===== config.mk =====
export PLATFORM = ihp-sg13g2
export DESIGN_NAME = qpsk_modulator
export DESIGN_NICKNAME = d
export VERILOG_FILES = /design/src/rtl/qpsk_pkg.sv /design/src/rtl/qpsk_symbol_mapper.sv /design/src/rtl/qpsk_modulator.sv
export SDC_FILE = /design/constraint.sdc
export NUM_CORES = 1
export LEC_CHECK = 0
export ABC_AREA = 1
export BUFFER_PORTS_ARGS = -buffer_cell sg13g2_buf_2
export CAP_MARGIN = 0
export CORE_MARGIN = 20
export CORE_UTILIZATION = 65
export CTS_BUF_LIST = sg13g2_buf_4
export DETAILED_ROUTE_END_ITERATION = 12
export GPL_TIMING_DRIVEN = 1
export HOLD_SLACK_MARGIN = 0.06
export PLACE_DENSITY = 0.95
export RECOVER_POWER = 50
export SLEW_MARGIN = 30
export SYNTH_ARGS = -nofsm -noshare
export SYNTH_HDL_FRONTEND = slang
export SYNTH_HIERARCHICAL = 1
export SYNTH_SLANG_ARGS = --single-unit

===== constraint.sdc =====
create_clock -name clk -period 2.1 [get_ports clk]
set_input_delay 0.315 -clock clk [delete_from_list [all_inputs] [get_ports clk]]
set_output_delay 0.315 -clock clk [all_outputs]
set_load 0.02 [all_outputs]

===== src/rtl/qpsk_pkg.sv =====
// Shared definitions for the QPSK transmit path: FSM states, quadrant codes,
// preamble dibits and the dibit/phase conversions used by differential mode.
package qpsk_pkg;

  typedef enum logic [1:0] {
    ST_IDLE     = 2'd0,
    ST_PREAMBLE = 2'd1,
    ST_DATA     = 2'd2,
    ST_TAIL     = 2'd3
  } state_t;

  // Quadrants named by the signs of (I,Q), encoded as the Gray dibit that selects them.
  localparam logic [1:0] QUAD_PP = 2'b00;
  localparam logic [1:0] QUAD_MP = 2'b01;
  localparam logic [1:0] QUAD_MM = 2'b11;
  localparam logic [1:0] QUAD_PM = 2'b10;

  localparam logic [1:0] PRE_EVEN = 2'b00;
  localparam logic [1:0] PRE_ODD  = 2'b11;

  // Gray dibit -> quarter-turn increment: 00->0, 01->1, 11->2, 10->3.
  function automatic logic [1:0] dibit_to_inc(input logic [1:0] d);
    return {d[1], d[1] ^ d[0]};
  endfunction

  // Absolute phase -> Gray dibit of the quadrant it points at.
  function automatic logic [1:0] phase_to_dibit(input logic [1:0] p);
    return {p[1], p[1] ^ p[0]};
  endfunction

endpackage


===== src/rtl/qpsk_symbol_mapper.sv =====
// Combinational constellation mapper: Gray dibit (or accumulated phase when
// QPSK_MOD_DIFF_EN is defined) plus a zero flag -> signed I/Q at +/-AMPLITUDE.
module qpsk_symbol_mapper
  import qpsk_pkg::*;
#(
  parameter int DATA_WIDTH = 16,
  parameter int AMPLITUDE  = 1000
) (
  input  logic [1:0]            code,
  input  logic                  zero,
  output logic [DATA_WIDTH-1:0] i_val,
  output logic [DATA_WIDTH-1:0] q_val
);

  localparam logic [DATA_WIDTH-1:0] AMP_POS = DATA_WIDTH'(AMPLITUDE);
  localparam logic [DATA_WIDTH-1:0] AMP_NEG = DATA_WIDTH'(-AMPLITUDE);

  logic [1:0] quad;

`ifdef QPSK_MOD_DIFF_EN
  assign quad = phase_to_dibit(code);
`else
  assign quad = code;
`endif

  always_comb begin
    // NOTE: default every output first so no path leaves a latch behind.
    i_val = '0;
    q_val = '0;
    if (!zero) begin
      unique case (quad)
        QUAD_PP: begin i_val = AMP_POS; q_val = AMP_POS; end
        QUAD_MP: begin i_val = AMP_NEG; q_val = AMP_POS; end
        QUAD_MM: begin i_val = AMP_NEG; q_val = AMP_NEG; end
        QUAD_PM: begin i_val = AMP_POS; q_val = AMP_NEG; end
      endcase
    end
  end

endmodule


===== src/rtl/qpsk_modulator.sv =====
// Framed QPSK modulator: preamble, handshaked data dibits, zero tail, each symbol
// held SPS samples. Define QPSK_MOD_DIFF_EN for differential phase encoding.
module qpsk_modulator
  import qpsk_pkg::*;
#(
  parameter int DATA_WIDTH   = 16,
  parameter int AMPLITUDE    = 1000,
  parameter int SPS          = 4,
  parameter int PREAMBLE_LEN = 8,
  parameter int TAIL_LEN     = 2
) (
  input  logic                  clk,
  input  logic                  reset_n,
  input  logic                  tx_start,
  input  logic [1:0]            bit_in,
  input  logic                  bit_in_valid,
  input  logic                  bit_in_last,
  output logic                  bit_in_ready,
  output logic [DATA_WIDTH-1:0] i_data,
  output logic [DATA_WIDTH-1:0] q_data,
  output logic                  iq_valid,
  output logic                  tx_busy,
  output logic                  underrun
);

  localparam int SPS_W   = $clog2(SPS);
  localparam int SYM_MAX = (PREAMBLE_LEN > TAIL_LEN) ? PREAMBLE_LEN : TAIL_LEN;
  localparam int SYM_W   = $clog2(SYM_MAX) + 1;

  state_t                state;
  logic [SPS_W-1:0]      sps_cnt;
  logic [SYM_W-1:0]      sym_cnt;
  logic                  last_taken;
  logic                  sym_end, pre_last, tail_last, take, starve;
  logic                  load, nxt_zero;
  logic [1:0]            nxt_dibit, map_code;
  logic [DATA_WIDTH-1:0] map_i, map_q;

  assign sym_end   = (sps_cnt == SPS_W'(SPS - 1));
  assign pre_last  = (sym_cnt == SYM_W'(PREAMBLE_LEN - 1));
  assign tail_last = (sym_cnt == SYM_W'(TAIL_LEN - 1));
  assign tx_busy   = (state != ST_IDLE);

  // Ready depends only on registered state, never on bit_in_valid.
  assign bit_in_ready = sym_end && !last_taken &&
                        ((state == ST_DATA) || (state == ST_PREAMBLE && pre_last));
  assign take   = bit_in_ready && bit_in_valid;
  assign starve = bit_in_ready && !bit_in_valid;

  // Selects the symbol that starts on the next edge; load marks a symbol boundary.
  always_comb begin
    load      = 1'b0;
    nxt_dibit = PRE_EVEN;
    nxt_zero  = 1'b1;
    unique case (state)
      ST_IDLE: if (tx_start) begin
        load     = 1'b1;
        nxt_zero = 1'b0;
      end
      ST_PREAMBLE: if (sym_end) begin
        load = 1'b1;
        if (!pre_last) begin
          nxt_dibit = sym_cnt[0] ? PRE_EVEN : PRE_ODD;
          nxt_zero  = 1'b0;
        end else if (take) begin
          nxt_dibit = bit_in;
          nxt_zero  = 1'b0;
        end
      end
      ST_DATA: if (sym_end) begin
        load = 1'b1;
        if (take) begin
          nxt_dibit = bit_in;
          nxt_zero  = 1'b0;
        end
      end
      ST_TAIL: load = sym_end && !tail_last;
    endcase
  end

`ifdef QPSK_MOD_DIFF_EN
  logic [1:0] phase, phase_nxt;

  // A new frame accumulates from phase 0; zero symbols leave the phase alone.
  assign phase_nxt = ((state == ST_IDLE) ? 2'b00 : phase) + dibit_to_inc(nxt_dibit);
  assign map_code  = phase_nxt;

  always_ff @(posedge clk or negedge reset_n) begin
    if (!reset_n)              phase <= 2'b00;
    else if (load && !nxt_zero) phase <= phase_nxt;
  end
`else
  assign map_code = nxt_dibit;
`endif

  qpsk_symbol_mapper #(
    .DATA_WIDTH (DATA_WIDTH),
    .AMPLITUDE  (AMPLITUDE)
  ) u_mapper (
    .code  (map_code),
    .zero  (nxt_zero),
    .i_val (map_i),
    .q_val (map_q)
  );

  // NOTE: non-blocking assignments keep every register reading pre-edge values.
  always_ff @(posedge clk or negedge reset_n) begin
    if (!reset_n) begin
      state      <= ST_IDLE;
      sps_cnt    <= '0;
      sym_cnt    <= '0;
      last_taken <= 1'b0;
      underrun   <= 1'b0;
      iq_valid   <= 1'b0;
      i_data     <= '0;
      q_data     <= '0;
    end else begin
      if (load) begin
        i_data <= map_i;
        q_data <= map_q;
      end
      if (state != ST_IDLE) sps_cnt <= sym_end ? '0 : sps_cnt + SPS_W'(1);

      unique case (state)
        ST_IDLE: if (tx_start) begin
          state      <= ST_PREAMBLE;
          sps_cnt    <= '0;
          sym_cnt    <= '0;
          last_taken <= 1'b0;
          underrun   <= 1'b0;
          iq_valid   <= 1'b1;
        end
        ST_PREAMBLE: if (sym_end) begin
          if (pre_last) begin
            state   <= ST_DATA;
            sym_cnt <= '0;
          end else begin
            sym_cnt <= sym_cnt + SYM_W'(1);
          end
        end
        ST_DATA: if (sym_end && last_taken) begin
          state   <= ST_TAIL;
          sym_cnt <= '0;
        end
        ST_TAIL: if (sym_end) begin
          if (tail_last) begin
            state    <= ST_IDLE;
            sym_cnt  <= '0;
            iq_valid <= 1'b0;
          end else begin
            sym_cnt <= sym_cnt + SYM_W'(1);
          end
        end
      endcase

      if (starve)               underrun   <= 1'b1;
      if (take && bit_in_last)  last_taken <= 1'b1;
    end
  end

endmodule

==> results by group, run 1 <==
Run status
  • Status: completed

STA
  • Final setup fails: 0
  • Slew @ Worst Pin: approximately 0.38 ns
  • RSZ-0062 raised after global routing: false
  • Clock skew: roughly 0.0030 ns
  • Setup TNS: 0 ns
  • Slew Viols, Final: 0
  • Post-route clock period utilization: 70.3%
  • Slew margin rel.: between 80% and 90%
  • Max-fanout violation count: 0
  • Fmax: around 680 MHz
  • Fin Hold WS: roughly 0.28 ns
  • Final min period: roughly 1.5 ns
  • Hold Vio Cnt, Final: 0

Critical path
  • Crit path capture: q_data[4]$_DFFE_PN0P_
  • FF-to-FF path depth: 8
  • CP Cell Sequence: nand2_2, nor2_1, inv_1, o21ai_1, o21ai_1, nor2_2, nand2_2, nand2_2
  • Worst R2R End: q_data[4]$_DFFE_PN0P_
  • Slowest stage delay, CP: roughly 0.27 ns
  • Most used cell, CP: nand2_2
  • CP Capture Type: flop
  • Crit. path cell count: 8
  • R2r setup slk: just over 0.6 ns
  • CP max FO: 7
  • Worst EP arrival: ~1.6 ns
  • Critical R2R Launch: sps_cnt[1]$_DFF_PN0_
  • Buf/Inv on CP: 1
  • Data required time at the worst endpoint: about 2.2 ns
  • CP Launch Point: sps_cnt[1]$_DFF_PN0_
  • Crit path kind: reg -> reg
  • Largest delay contributor family on the critical path: simple AND/OR/NAND/NOR gates
  • Worst path slowest cell: nor2_2
  • Crit start category: flop

Finish
  • Fillers: between 200 and 300
  • Area Growth Syn to Fin: 8.27%
  • Final Net Count: 322
  • Ant. Diodes: 0
  • Most common cell after layout, fill and taps aside: nand2_2
  • Most frequent cells in the layout: 68 x nand2_2, 43 x dfrbpq_1, 43 x buf_1
  • Fraction of final layout cells sized beyond drive strength 1: 35.2%
  • Cell Count, Final, Fillers Out: approximately 320
  • Design area: around 4600 um^2

Floorplanning
  • Initial Utilization: a little over two thirds
  • Die width: between 100 and 150 um
  • I/O Pins: 43
  • DIE HEIGHT: between 100 and 150 um
  • Die ar.: 14600 um^2
  • Core area: approximately 6100 um^2
  • Tap cell count: 0
  • Row count: 20

Clock tree
  • Post-CTS Setup Bufs: 0
  • Clk Latency, worst-skew pair: about 0.22 ns
  • H-tree levels: 3
  • # clock sinks: 43
  • CTS tree: built
  • Clock slew at reported path FFs: roughly 0.04 ns
  • # resized after CTS: 0
  • CTS Buffer Depth: 2
  • CTS Buf Count: 9
  • Root buf cell: buf_4
  • Post-cts hold buffer count: 0

Synthesis
  • Main combinational cell family by area after synthesis: simple AND/OR/NAND/NOR gates
  • Post-synthesis sequential area ratio: 49.8%
  • Syn avg cell area: 15.4 um^2
  • Proportion of synthesized area in mux cells: 0%
  • Post-Syn Area: 4230 um^2
  • Mapped Cells: 274
  • Compound-Gate Fraction of Synth Area: between 3 and 4%
  • Post-synthesis xor/xnor area fraction: 0%
  • #FFs+latches synth: 43
  • Total number of yosys warnings: 4
  • Post-synth cell types: 21
  • Simple-gate share of the synthesized area: 35.7%

Drt
  • Vias: between 1500 and 2000
  • Drt pass-1 iters: 4
  • 1st-iter DRT viols: between 100 and 150
  • DR vias/cell: 5.65
  • Routed len/inst: between 20 and 25 um
  • Antenna-violating nets left: 0
  • DRC: 0
  • Routed wire length: just over 7000 um

Power and ir drop
  • PwrDens: roughly 700 nW/um^2
  • Sw Pwr: 1.09 mW
  • Sequential power share: a little over half
  • Sw Share: 34.0%
  • Power share of the clock group: a little over a tenth
  • VDD IR max: ~5.1 mV
  • Leakage: 118 nW
  • Combinational share of power: ~37%
  • P_int: around 2.1 mW

Place
  • GP Congestion: between 0.5 and 0.6
  • Cells after DPL: between 300 and 400
  • Placed Instance Area: 4470 um^2
  • IO buf count: 42
  • Dpl hpwl: ~5700 um

GRT
  • Number of global-route vias before repair: roughly 1800
  • GR Util All Layers: between 7 and 8%
  • Largest net degree at the start of global routing: 9
  • Congestion Overflow GR: 0
  • Initial antenna violation count: 0
  • First-pass GRT wire length: between 10000 and 15000 um

Job
  • Max-Cap Viols: 0

Min path
  • Hold Path Class: in -> reg
[metrics by stage]
stage | total power, mW | setup slack, ns | utilization, %
5_1_grt | 3.40 | 0.497 | 75.6
2_1_floorplan | 2.64 | 0.910 | -
3_5_place_dp | 2.93 | 0.659 | 73.8
4_1_cts | 3.27 | 0.634 | 76.4
6_report | 3.21 | 0.623 | 75.6
3_3_place_gp | 2.87 | 0.734 | 73.8
[state kept, by name, indices dropped and copies added (netlist names)]
register,flops
iq_valid,1
state,2
sps_cnt,2
last_taken,1
sym_cnt,4
q_data,16
underrun,1
i_data,16
[power by group through the flow]
stage	Clock, mW	Combinational [mW]	Sequential (mW)
after floorplan	0	0.817	1.82
after global placement	0	1.17	1.71
after detailed placement	0	1.22	1.71
after CTS	0.349	1.22	1.70
after global routing	0.378	1.30	1.72
final	0.342	1.18	1.69
[worst min-delay path by stage]
stage	slack, ns	to	depth (start not counted)	from
detailed placement	0.29	iq_valid$_DFFE_PN0P_	2	iq_valid$_DFFE_PN0P_
global route	0.26	last_taken$_DFFE_PN0P_	3	bit_in_last
floorplan	0.27	sym_cnt[2]$_DFFE_PN0P_	2	sym_cnt[2]$_DFFE_PN0P_
CTS	0.27	last_taken$_DFFE_PN0P_	3	bit_in_last
global placement	0.28	underrun$_DFFE_PN0P_	2	underrun$_DFFE_PN0P_
finish	0.28	last_taken$_DFFE_PN0P_	3	bit_in_last
[synth_stat cells, drive strengths merged]
master / instances / area share, %
a21o: 1 / 0.30
nor2: 22 / 4.6
nand3: 35 / 7.5
dfrbpq: 43 / 50
tielo: 1 / 0.17
nor2b: 2 / 0.43
nor3: 1 / 0.21
nand4: 3 / 0.77
nand2: 94 / 22
and2: 1 / 0.21
inv: 18 / 3.0
o21ai: 9 / 1.9
a21oi: 7 / 1.5
buf: 37 / 7.7
[kinds of logic after synthesis]
kind of cell / after synthesis
compound gates: 17
buf+inv: 55
flops: 43
other cells: 1
simple gates: 158
[worst reg2reg max path: stages (launching register included)]
cell      delay, ns
dfrbpq_1       0.22
nand2_2        0.14
nor2_1         0.18
inv_1          0.08
o21ai_1        0.11
o21ai_1        0.22
nor2_2         0.27
nand2_2        0.10
nand2_2        0.04
[layer usage]
layer   vias up  GRT usage, %  wire length, um
Metal3       50          10.4             2980
Metal5        -             0                0
Metal4        0         0.498              378
Metal1      952             -                -
Metal2      795          19.3             3750
[final cells by class]
class / instances / area (um^2) / area share [%]
Multi-Input combinational cell: 175 / 1670 / 36.3
Inverter: 18 / 125 / 2.73
Sequential cell: 43 / 2110 / 46.0
Timing Repair Buffer: 62 / 484 / 10.6
Clock buffer: 9 / 131 / 2.85
Clock inverter: 5 / 27.2 / 0.594
Tie cell: 6 / 43.5 / 0.950
Power figures use the tool's default switching activity.
==> inputs of run 2 (changes only) <==
--- a/config.mk
+++ b/config.mk
@@ -9,12 +9,12 @@
 export BUFFER_PORTS_ARGS = -buffer_cell sg13g2_buf_2
 export CAP_MARGIN = 0
 export CORE_MARGIN = 20
-export CORE_UTILIZATION = 65
+export CORE_UTILIZATION = 61
 export CTS_BUF_LIST = sg13g2_buf_4
 export DETAILED_ROUTE_END_ITERATION = 12
 export GPL_TIMING_DRIVEN = 1
 export HOLD_SLACK_MARGIN = 0.06
-export PLACE_DENSITY = 0.95
+export PLACE_DENSITY = 0.94
 export RECOVER_POWER = 50
 export SLEW_MARGIN = 30
 export SYNTH_ARGS = -nofsm -noshare
==> constraint.sdc (replaced) <==
create_clock -name clk -period 1.45 [get_ports clk]
set_input_delay 0.2175 -clock clk [delete_from_list [all_inputs] [get_ports clk]]
set_output_delay 0.2175 -clock clk [all_outputs]
set_load 0.02 [all_outputs]
==> run 2 against run 1 <==
Compared with the run above:
- clock power is 47% higher
- critical endpoint is now i_data[13]$_DFFE_PN0P_
- die area is 4.4% higher
- register-to-register slack worse by 0.52 ns
- maximum frequency is 9.7% higher
- global-route usage is 0.43 points lower
==> results by group, run 2 (synthesis results as in run 1) <==
Run status
  • Status: completed (unchanged)

Critical path
  • FF-to-FF path depth: 11 (was 8)
  • Crit path kind: reg -> reg (unchanged)
  • Worst R2R End: i_data[13]$_DFFE_PN0P_ (was q_data[4]$_DFFE_PN0P_)
  • CP Capture Type: flop (unchanged)
  • R2r setup slk: 0.10 ns (was 0.62 ns)
  • Critical R2R Launch: sym_cnt[0]$_DFFE_PN0P_ (was sps_cnt[1]$_DFF_PN0_)
  • CP max FO: 6 (was 7)
  • Crit start category: flop (unchanged)
  • Worst EP arrival: 1.45 ns (was 1.58 ns)
  • Data required time at the worst endpoint: 1.56 ns (was 2.21 ns)

Drt
  • Drt pass-1 iters: 4 (unchanged)
  • Routed len/inst: 22.3 um (was 22.4 um)
  • Routed wire length: 7320 um (was 7110 um)
  • DR vias/cell: 5.57 (was 5.65)
  • 1st-iter DRT viols: 103 (was 134)
  • Antenna-violating nets left: 0 (unchanged)
  • DRC: 0 (unchanged)
  • Vias: 1827 (was 1797)

STA
  • Setup TNS: 0 ns (unchanged)
  • Slew margin rel.: 91.3% (was 84.9%)
  • Post-route clock period utilization: 92.8% (was 70.3%)
  • Slew Viols, Final: 0 (unchanged)
  • Slew @ Worst Pin: 0.219 ns (was 0.380 ns)
  • Fin Hold WS: 0.169 ns (was 0.277 ns)
  • Final min period: 1.35 ns (was 1.48 ns)
  • Hold Vio Cnt, Final: 0 (unchanged)
  • Fmax: 743 MHz (was 677 MHz)
  • Final setup fails: 0 (unchanged)
  • Max-fanout violation count: 0 (unchanged)
  • Setup ws final: 0.104 ns (was 0.623 ns)
  • Clock skew: 0.00423 ns (was 0.00303 ns)

Finish
  • Ant. Diodes: 0 (unchanged)
  • Fillers: 320 (was 285)
  • Most frequent cells in the layout: 69 x nand2_2, 42 x dfrbpq_1, 40 x buf_1 (was 68 x nand2_2, 43 x dfrbpq_1, 43 x buf_1)
  • Area Growth Syn to Fin: 11.5% (was 8.27%)
  • Regs by FF count: i_data: 16 flops, q_data: 16 flops, sym_cnt: 4 flops (unchanged)
  • Design area: 4720 um^2 (was 4580 um^2)
  • Fraction of final layout cells sized beyond drive strength 1: 38.7% (was 35.2%)
  • Most common cell after layout, fill and taps aside: nand2_2 (unchanged)
  • Final Net Count: 332 (was 322)

Min path
  • Hold Path Class: in -> reg (unchanged)
  • Origin of the worst min-delay path: bit_in_last (unchanged)
  • Worst Hold Depth: 3 (unchanged)
  • Worst Hold End: last_taken$_DFFE_PN0P_ (unchanged)

Clock tree
  • CTS Buf Count: 9 (unchanged)
  • Post-cts hold buffer count: 0 (unchanged)
  • CTS tree: built (unchanged)
  • Root buf cell: buf_4 (unchanged)
  • Clock slew at reported path FFs: 0.04 ns (about the same)
  • CTS Buffer Depth: 2 (unchanged)
  • # clock sinks: 43 (unchanged)
  • H-tree levels: 3 (unchanged)
  • Clk Latency, worst-skew pair: 0.22 ns (about the same)

GRT
  • Initial antenna violation count: 0 (unchanged)
  • GR Util All Layers: 6.82% (was 7.25%)
  • Metal2 Usage GRT: 19.2% (was 19.3%)
  • Metal3 usage: 9.38% (was 10.4%)
  • Congestion Overflow GR: 0 (unchanged)
  • Grt peak-use layer: Metal2 (unchanged)
  • Metal4 usage: 0% (was 0.498%)
  • Largest net degree at the start of global routing: 9 (unchanged)
  • First-pass GRT wire length: 11700 um (was 11600 um)
  • Number of global-route vias before repair: 1867 (was 1844)

Floorplanning
  • Core area: 6590 um^2 (was 6060 um^2)
  • DIE HEIGHT: 123 um (was 121 um)
  • Row count: 21 (was 20)
  • Tap cell count: 0 (unchanged)
  • Die width: 123 um (was 121 um)
  • Initial Utilization: 64.2% (was 69.9%)
  • I/O Pins: 43 (unchanged)
  • Die ar.: 15200 um^2 (was 14600 um^2)

Place
  • Place WS: 0.0688 ns (was 0.659 ns)
  • IO buf count: 42 (unchanged)
  • GP Congestion: 0.504 (was 0.503)
  • Placed Instance Area: 4530 um^2 (was 4470 um^2)
  • Dpl hpwl: 5610 um (was 5670 um)

Power and ir drop
  • Leakage: 146 nW (was 118 nW)
  • PwrDens: 1010 nW/um^2 (was 701 nW/um^2)
  • Total chip power: 4.77 mW (was 3.21 mW)
  • VDD IR max: 7.30 mV (was 5.10 mV)

Job
  • Max-Cap Viols: 0 (unchanged)
==> run 2: cell types whose count changed in the layout (fill, tap and decap cells not counted) <==
cell      change
buf_8         +2
buf_2        +10
buf_1         -3
dfrbpq_2      +1
dfrbpq_1      -1
nand2_2       +1
buf_4         +1
nand2_1       -1
==> run 2: worst max-delay path, cell delays in order (launching register included) <==
cell and delay (ns):
dfrbpq_1 0.23, nand2_1 0.09, nor2b_1 0.13, nand3_1 0.15, nand2_2 0.09, nand4_1 0.09, nand2_1 0.10, inv_2 0.05
nor2_2 0.10, buf_8 0.11, nand2_2 0.06, nand2_2 0.03
==> run 2: worst max-delay path by stage <==
stage               slack [ns]              startpoint                     end
floorplan                 0.26    sps_cnt[0]$_DFF_PN0_  i_data[10]$_DFFE_PN0P_
global placement          0.13    state[0]$_DFFE_PN0P_  i_data[13]$_DFFE_PN0P_
detailed placement        0.07    state[0]$_DFFE_PN0P_  i_data[10]$_DFFE_PN0P_
CTS                       0.04    state[0]$_DFFE_PN0P_  i_data[13]$_DFFE_PN0P_
global route             -0.02  sym_cnt[0]$_DFFE_PN0P_  i_data[14]$_DFFE_PN0P_
finish                    0.10  sym_cnt[0]$_DFFE_PN0P_  i_data[13]$_DFFE_PN0P_
==> run 2: power breakdown <==
group	total [mW]	switching (mW)	internal, mW
Combinational	1.82	1.16	0.654
Clock	0.503	0.264	0.238
Sequential	2.45	0.183	2.27
Total	4.77	1.61	3.16
==> run 2: stage by stage <==
step / std cells / utilization (%)
3_3_place_gp: 311 / 68.7
5_1_grt: 328 / 71.6
6_report: 328 / 71.6
4_1_cts: 325 / 71.1
2_1_floorplan: 279 / -
3_5_place_dp: 311 / 68.7
==> run 2: cell type report <==
class                   instances  area, um^2  area share [%]
clock buffers                   9         131            2.77
flip-flops and latches         43        2110            44.7
repair buffers                 72         615            13.0
tie cells                       6        43.5           0.923
inverters                      18         125            2.65
clock inverters                 5        27.2           0.577
multi-input cells             175        1670            35.4
==> run 2: what timing repair did <==
action                     CTS  global route
hold endpoints to repair     0             0
setup endpoints to repair    0            26
setup buffers                0             3
resized for setup            0             2
==> run 2: metal layers <==
layer	up-vias	wire [um]
Metal2	803	4100
Metal4	2	313
Metal1	972	-
Metal5	-	33
Metal3	50	2870
==> inputs of run 3 (changes only) <==
==> constraint.sdc (replaced) <==
create_clock -name clk -period 1.45 [get_ports clk]
set_input_delay 0.2175 -clock clk [delete_from_list [all_inputs] [get_ports clk]]
set_output_delay 0.2175 -clock clk [all_outputs]
set_load 0.1 [all_outputs]
==> run 3 against run 2 <==
Compared with the run above:
- clock-buffer cell count unchanged
- final cell count is 0.30% lower
- combinational power is 57% higher
- clock power grew 1%
- sequential share of layout area is essentially flat
- total power up 22%
- maximum frequency shrank 0.23%
- sequential cell count unchanged
- via count is 1.6% lower
- setup slack lost 0.0031 ns
==> results by group, run 3 (synthesis results as in run 1) <==
Run status
  • Status: completed (unchanged)

Clock tree
  • CTS tree: built (unchanged)
  • # clock sinks: 43 (unchanged)
  • H-tree levels: 3 (unchanged)
  • Clock slew at reported path FFs: 0.04 ns (about the same)
  • CTS Buffer Depth: 2 (unchanged)
  • Post-cts hold buffer count: 0 (unchanged)
  • CTS Buf Count: 9 (unchanged)
  • Clk Latency, worst-skew pair: 0.23 ns (was 0.22 ns)
  • Root buf cell: buf_4 (unchanged)

STA
  • Setup TNS: 0 ns (unchanged)
  • Post-route clock period utilization: 93.0% (was 92.8%)
  • Max-fanout violation count: 0 (unchanged)
  • Hold Vio Cnt, Final: 0 (unchanged)
  • Fmax: 741 MHz (was 743 MHz)
  • Slew Viols, Final: 0 (unchanged)
  • Clock skew: 0.00503 ns (was 0.00423 ns)
  • Final min period: 1.35 ns (about the same)
  • Final setup fails: 0 (unchanged)
  • Slew @ Worst Pin: 0.429 ns (was 0.219 ns)
  • RSZ-0062 raised after global routing: false
  • Slew margin rel.: 82.9% (was 91.3%)

Critical path
  • FF-to-FF path depth: 10 (was 11)
  • CP max FO: 3 (was 6)
  • R2r setup slk: 0.13 ns (was 0.10 ns)
  • Critical R2R Launch: state[0]$_DFFE_PN0P_ (was sym_cnt[0]$_DFFE_PN0P_)
  • Worst R2R End: q_data[7]$_DFFE_PN0P_ (was i_data[13]$_DFFE_PN0P_)
  • Slowest stage delay, CP: 0.23 ns (about the same)
  • CP Cell Sequence: nand2_1, nor2b_1, nand3_1, a21oi_2, buf_2 (was nand2_1, nor2b_1, nand3_1, nand2_2, nand4_1, nand2_1, inv_2, nor2_2, buf_8, nand2_2, nand2_2)
  • Worst EP arrival: 1.13 ns (was 1.45 ns)
  • Crit start category: flop (unchanged)
  • Crit path kind: reg -> out (was reg -> reg)
  • Largest delay contributor family on the critical path: simple AND/OR/NAND/NOR gates (unchanged)
  • Buf/Inv on CP: 1 (was 2)
  • Worst path slowest cell: dfrbpq_1 (unchanged)
  • CP Capture Type: primary output (was flop)
  • Crit. path cell count: 5 (was 11)
  • Data required time at the worst endpoint: 1.23 ns (was 1.56 ns)

Job
  • Max-Cap Viols: 0 (unchanged)

Place
  • Placed Instance Area: 4520 um^2 (was 4530 um^2)
  • GP Congestion: 0.505 (was 0.504)
  • IO buf count: 42 (unchanged)
  • Dpl hpwl: 5760 um (was 5610 um)

Min path
  • Origin of the worst min-delay path: bit_in_last (unchanged)
  • Worst Hold Depth: 3 (unchanged)
  • Worst Hold End: last_taken$_DFFE_PN0P_ (unchanged)
  • Hold Path Class: in -> reg (unchanged)

Finish
  • Design area: 4720 um^2 (about the same)
  • Register area: 2110 um^2 (about the same)
  • Ant. Diodes: 0 (unchanged)
  • Regs by FF count: i_data: 16 flops, q_data: 16 flops, sym_cnt: 4 flops (unchanged)
  • Area Growth Syn to Fin: 11.4% (was 11.5%)
  • Final Net Count: 331 (was 332)
  • Area of the multi-input gates: 1670 um^2 (about the same)
  • Fillers: 330 (was 320)
  • Fraction of final layout cells sized beyond drive strength 1: 37.6% (was 38.7%)
  • Most common cell after layout, fill and taps aside: nand2_2 (unchanged)
  • Most frequent cells in the layout: 68 x nand2_2, 43 x dfrbpq_1, 42 x buf_1 (was 69 x nand2_2, 42 x dfrbpq_1, 40 x buf_1)

GRT
  • Grt peak-use layer: Metal2 (unchanged)
  • Congestion Overflow GR: 0 (unchanged)
  • Number of global-route vias before repair: 1839 (was 1867)
  • Metal4 usage: 0% (unchanged)
  • Initial antenna violation count: 0 (unchanged)
  • Largest net degree at the start of global routing: 9 (unchanged)
  • Metal2 Usage GRT: 19.6% (was 19.2%)
  • GR Util All Layers: 6.81% (was 6.82%)
  • Metal3 usage: 9.06% (was 9.38%)
  • First-pass GRT wire length: 11600 um (was 11700 um)

Drt
  • DRC: 0 (unchanged)
  • 1st-iter DRT viols: 96 (was 103)
  • Routed len/inst: 22.8 um (was 22.3 um)
  • DR vias/cell: 5.50 (was 5.57)
  • Vias: 1797 (was 1827)
  • Routed wire length: 7440 um (was 7320 um)
  • Antenna-violating nets left: 0 (unchanged)
  • Drt pass-1 iters: 4 (unchanged)

Floorplanning
  • Initial Utilization: 64.2% (unchanged)
  • Tap cell count: 0 (unchanged)
  • Core area: 6590 um^2 (unchanged)
  • Die ar.: 15200 um^2 (unchanged)
  • Row count: 21 (unchanged)
  • Die width: 123 um (unchanged)
  • I/O Pins: 43 (unchanged)
  • DIE HEIGHT: 123 um (unchanged)

Power and ir drop
  • VDD IR max: 20.6 mV (was 7.30 mV)
  • PwrDens: 1230 nW/um^2 (was 1010 nW/um^2)
  • Leakage: 144 nW (was 146 nW)
-- run 3: worst max path at each step --
stage	from	to
after floorplan	state[0]$_DFFE_PN0P_	i_data[10]$_DFFE_PN0P_
after detailed placement	state[1]$_DFFE_PN0P_	q_data[10]$_DFFE_PN0P_
after global routing	sym_cnt[0]$_DFFE_PN0P_	bit_in_ready
after CTS	state[1]$_DFFE_PN0P_	q_data[10]$_DFFE_PN0P_
final	sym_cnt[0]$_DFFE_PN0P_	bit_in_ready
after global placement	state[1]$_DFFE_PN0P_	q_data[4]$_DFFE_PN0P_
-- run 3: worst min-delay path: stages --
cell and delay (ns):
buf_2 0.06, nand4_1 0.05, nand2_1 0.04
-- run 3: area by class of cell --
| type | count | share of cell area (%) |
|---|---|---|
| clock buffers | 9 | 2.77 |
| clock inverters | 5 | 0.577 |
| inverters | 18 | 2.62 |
| multi-input cells | 175 | 35.5 |
| flip-flops and latches | 43 | 44.7 |
| tie cells | 6 | 0.923 |
| repair buffers | 71 | 13.0 |
-- run 3: what timing repair did --
action | CTS | global route
endpoints found under the hold margin | 0 | 0
endpoints found under the setup margin | 0 | 24
setup buffers | 0 | 3
gates resized for setup | 0 | 1
-- run 3: through the flow --
stage	instances	util (%)	setup WS, ns	total power, mW	hold WS, ns
floorplan	279	-	0.237	4.85	0.270
global placement	310	68.6	0.135	5.23	0.280
detailed placement	310	68.6	0.0723	5.31	0.282
CTS	324	71.0	0.0528	5.82	0.158
global route	327	71.6	0.00461	6.09	0.169
finish	327	71.6	0.101	5.81	0.172
-- run 3: power by group --
group	switching (mW)	internal, mW	total [mW]
Clock	0.270	0.238	0.509
Combinational	2.20	0.657	2.86
Sequential	0.178	2.26	2.44
-- run 3: routing by layer --
metal	wire length, um	part of all wire [%]
Metal5	0	0
Metal4	165	2.2
Metal3	2870	39
Metal2	4410	59
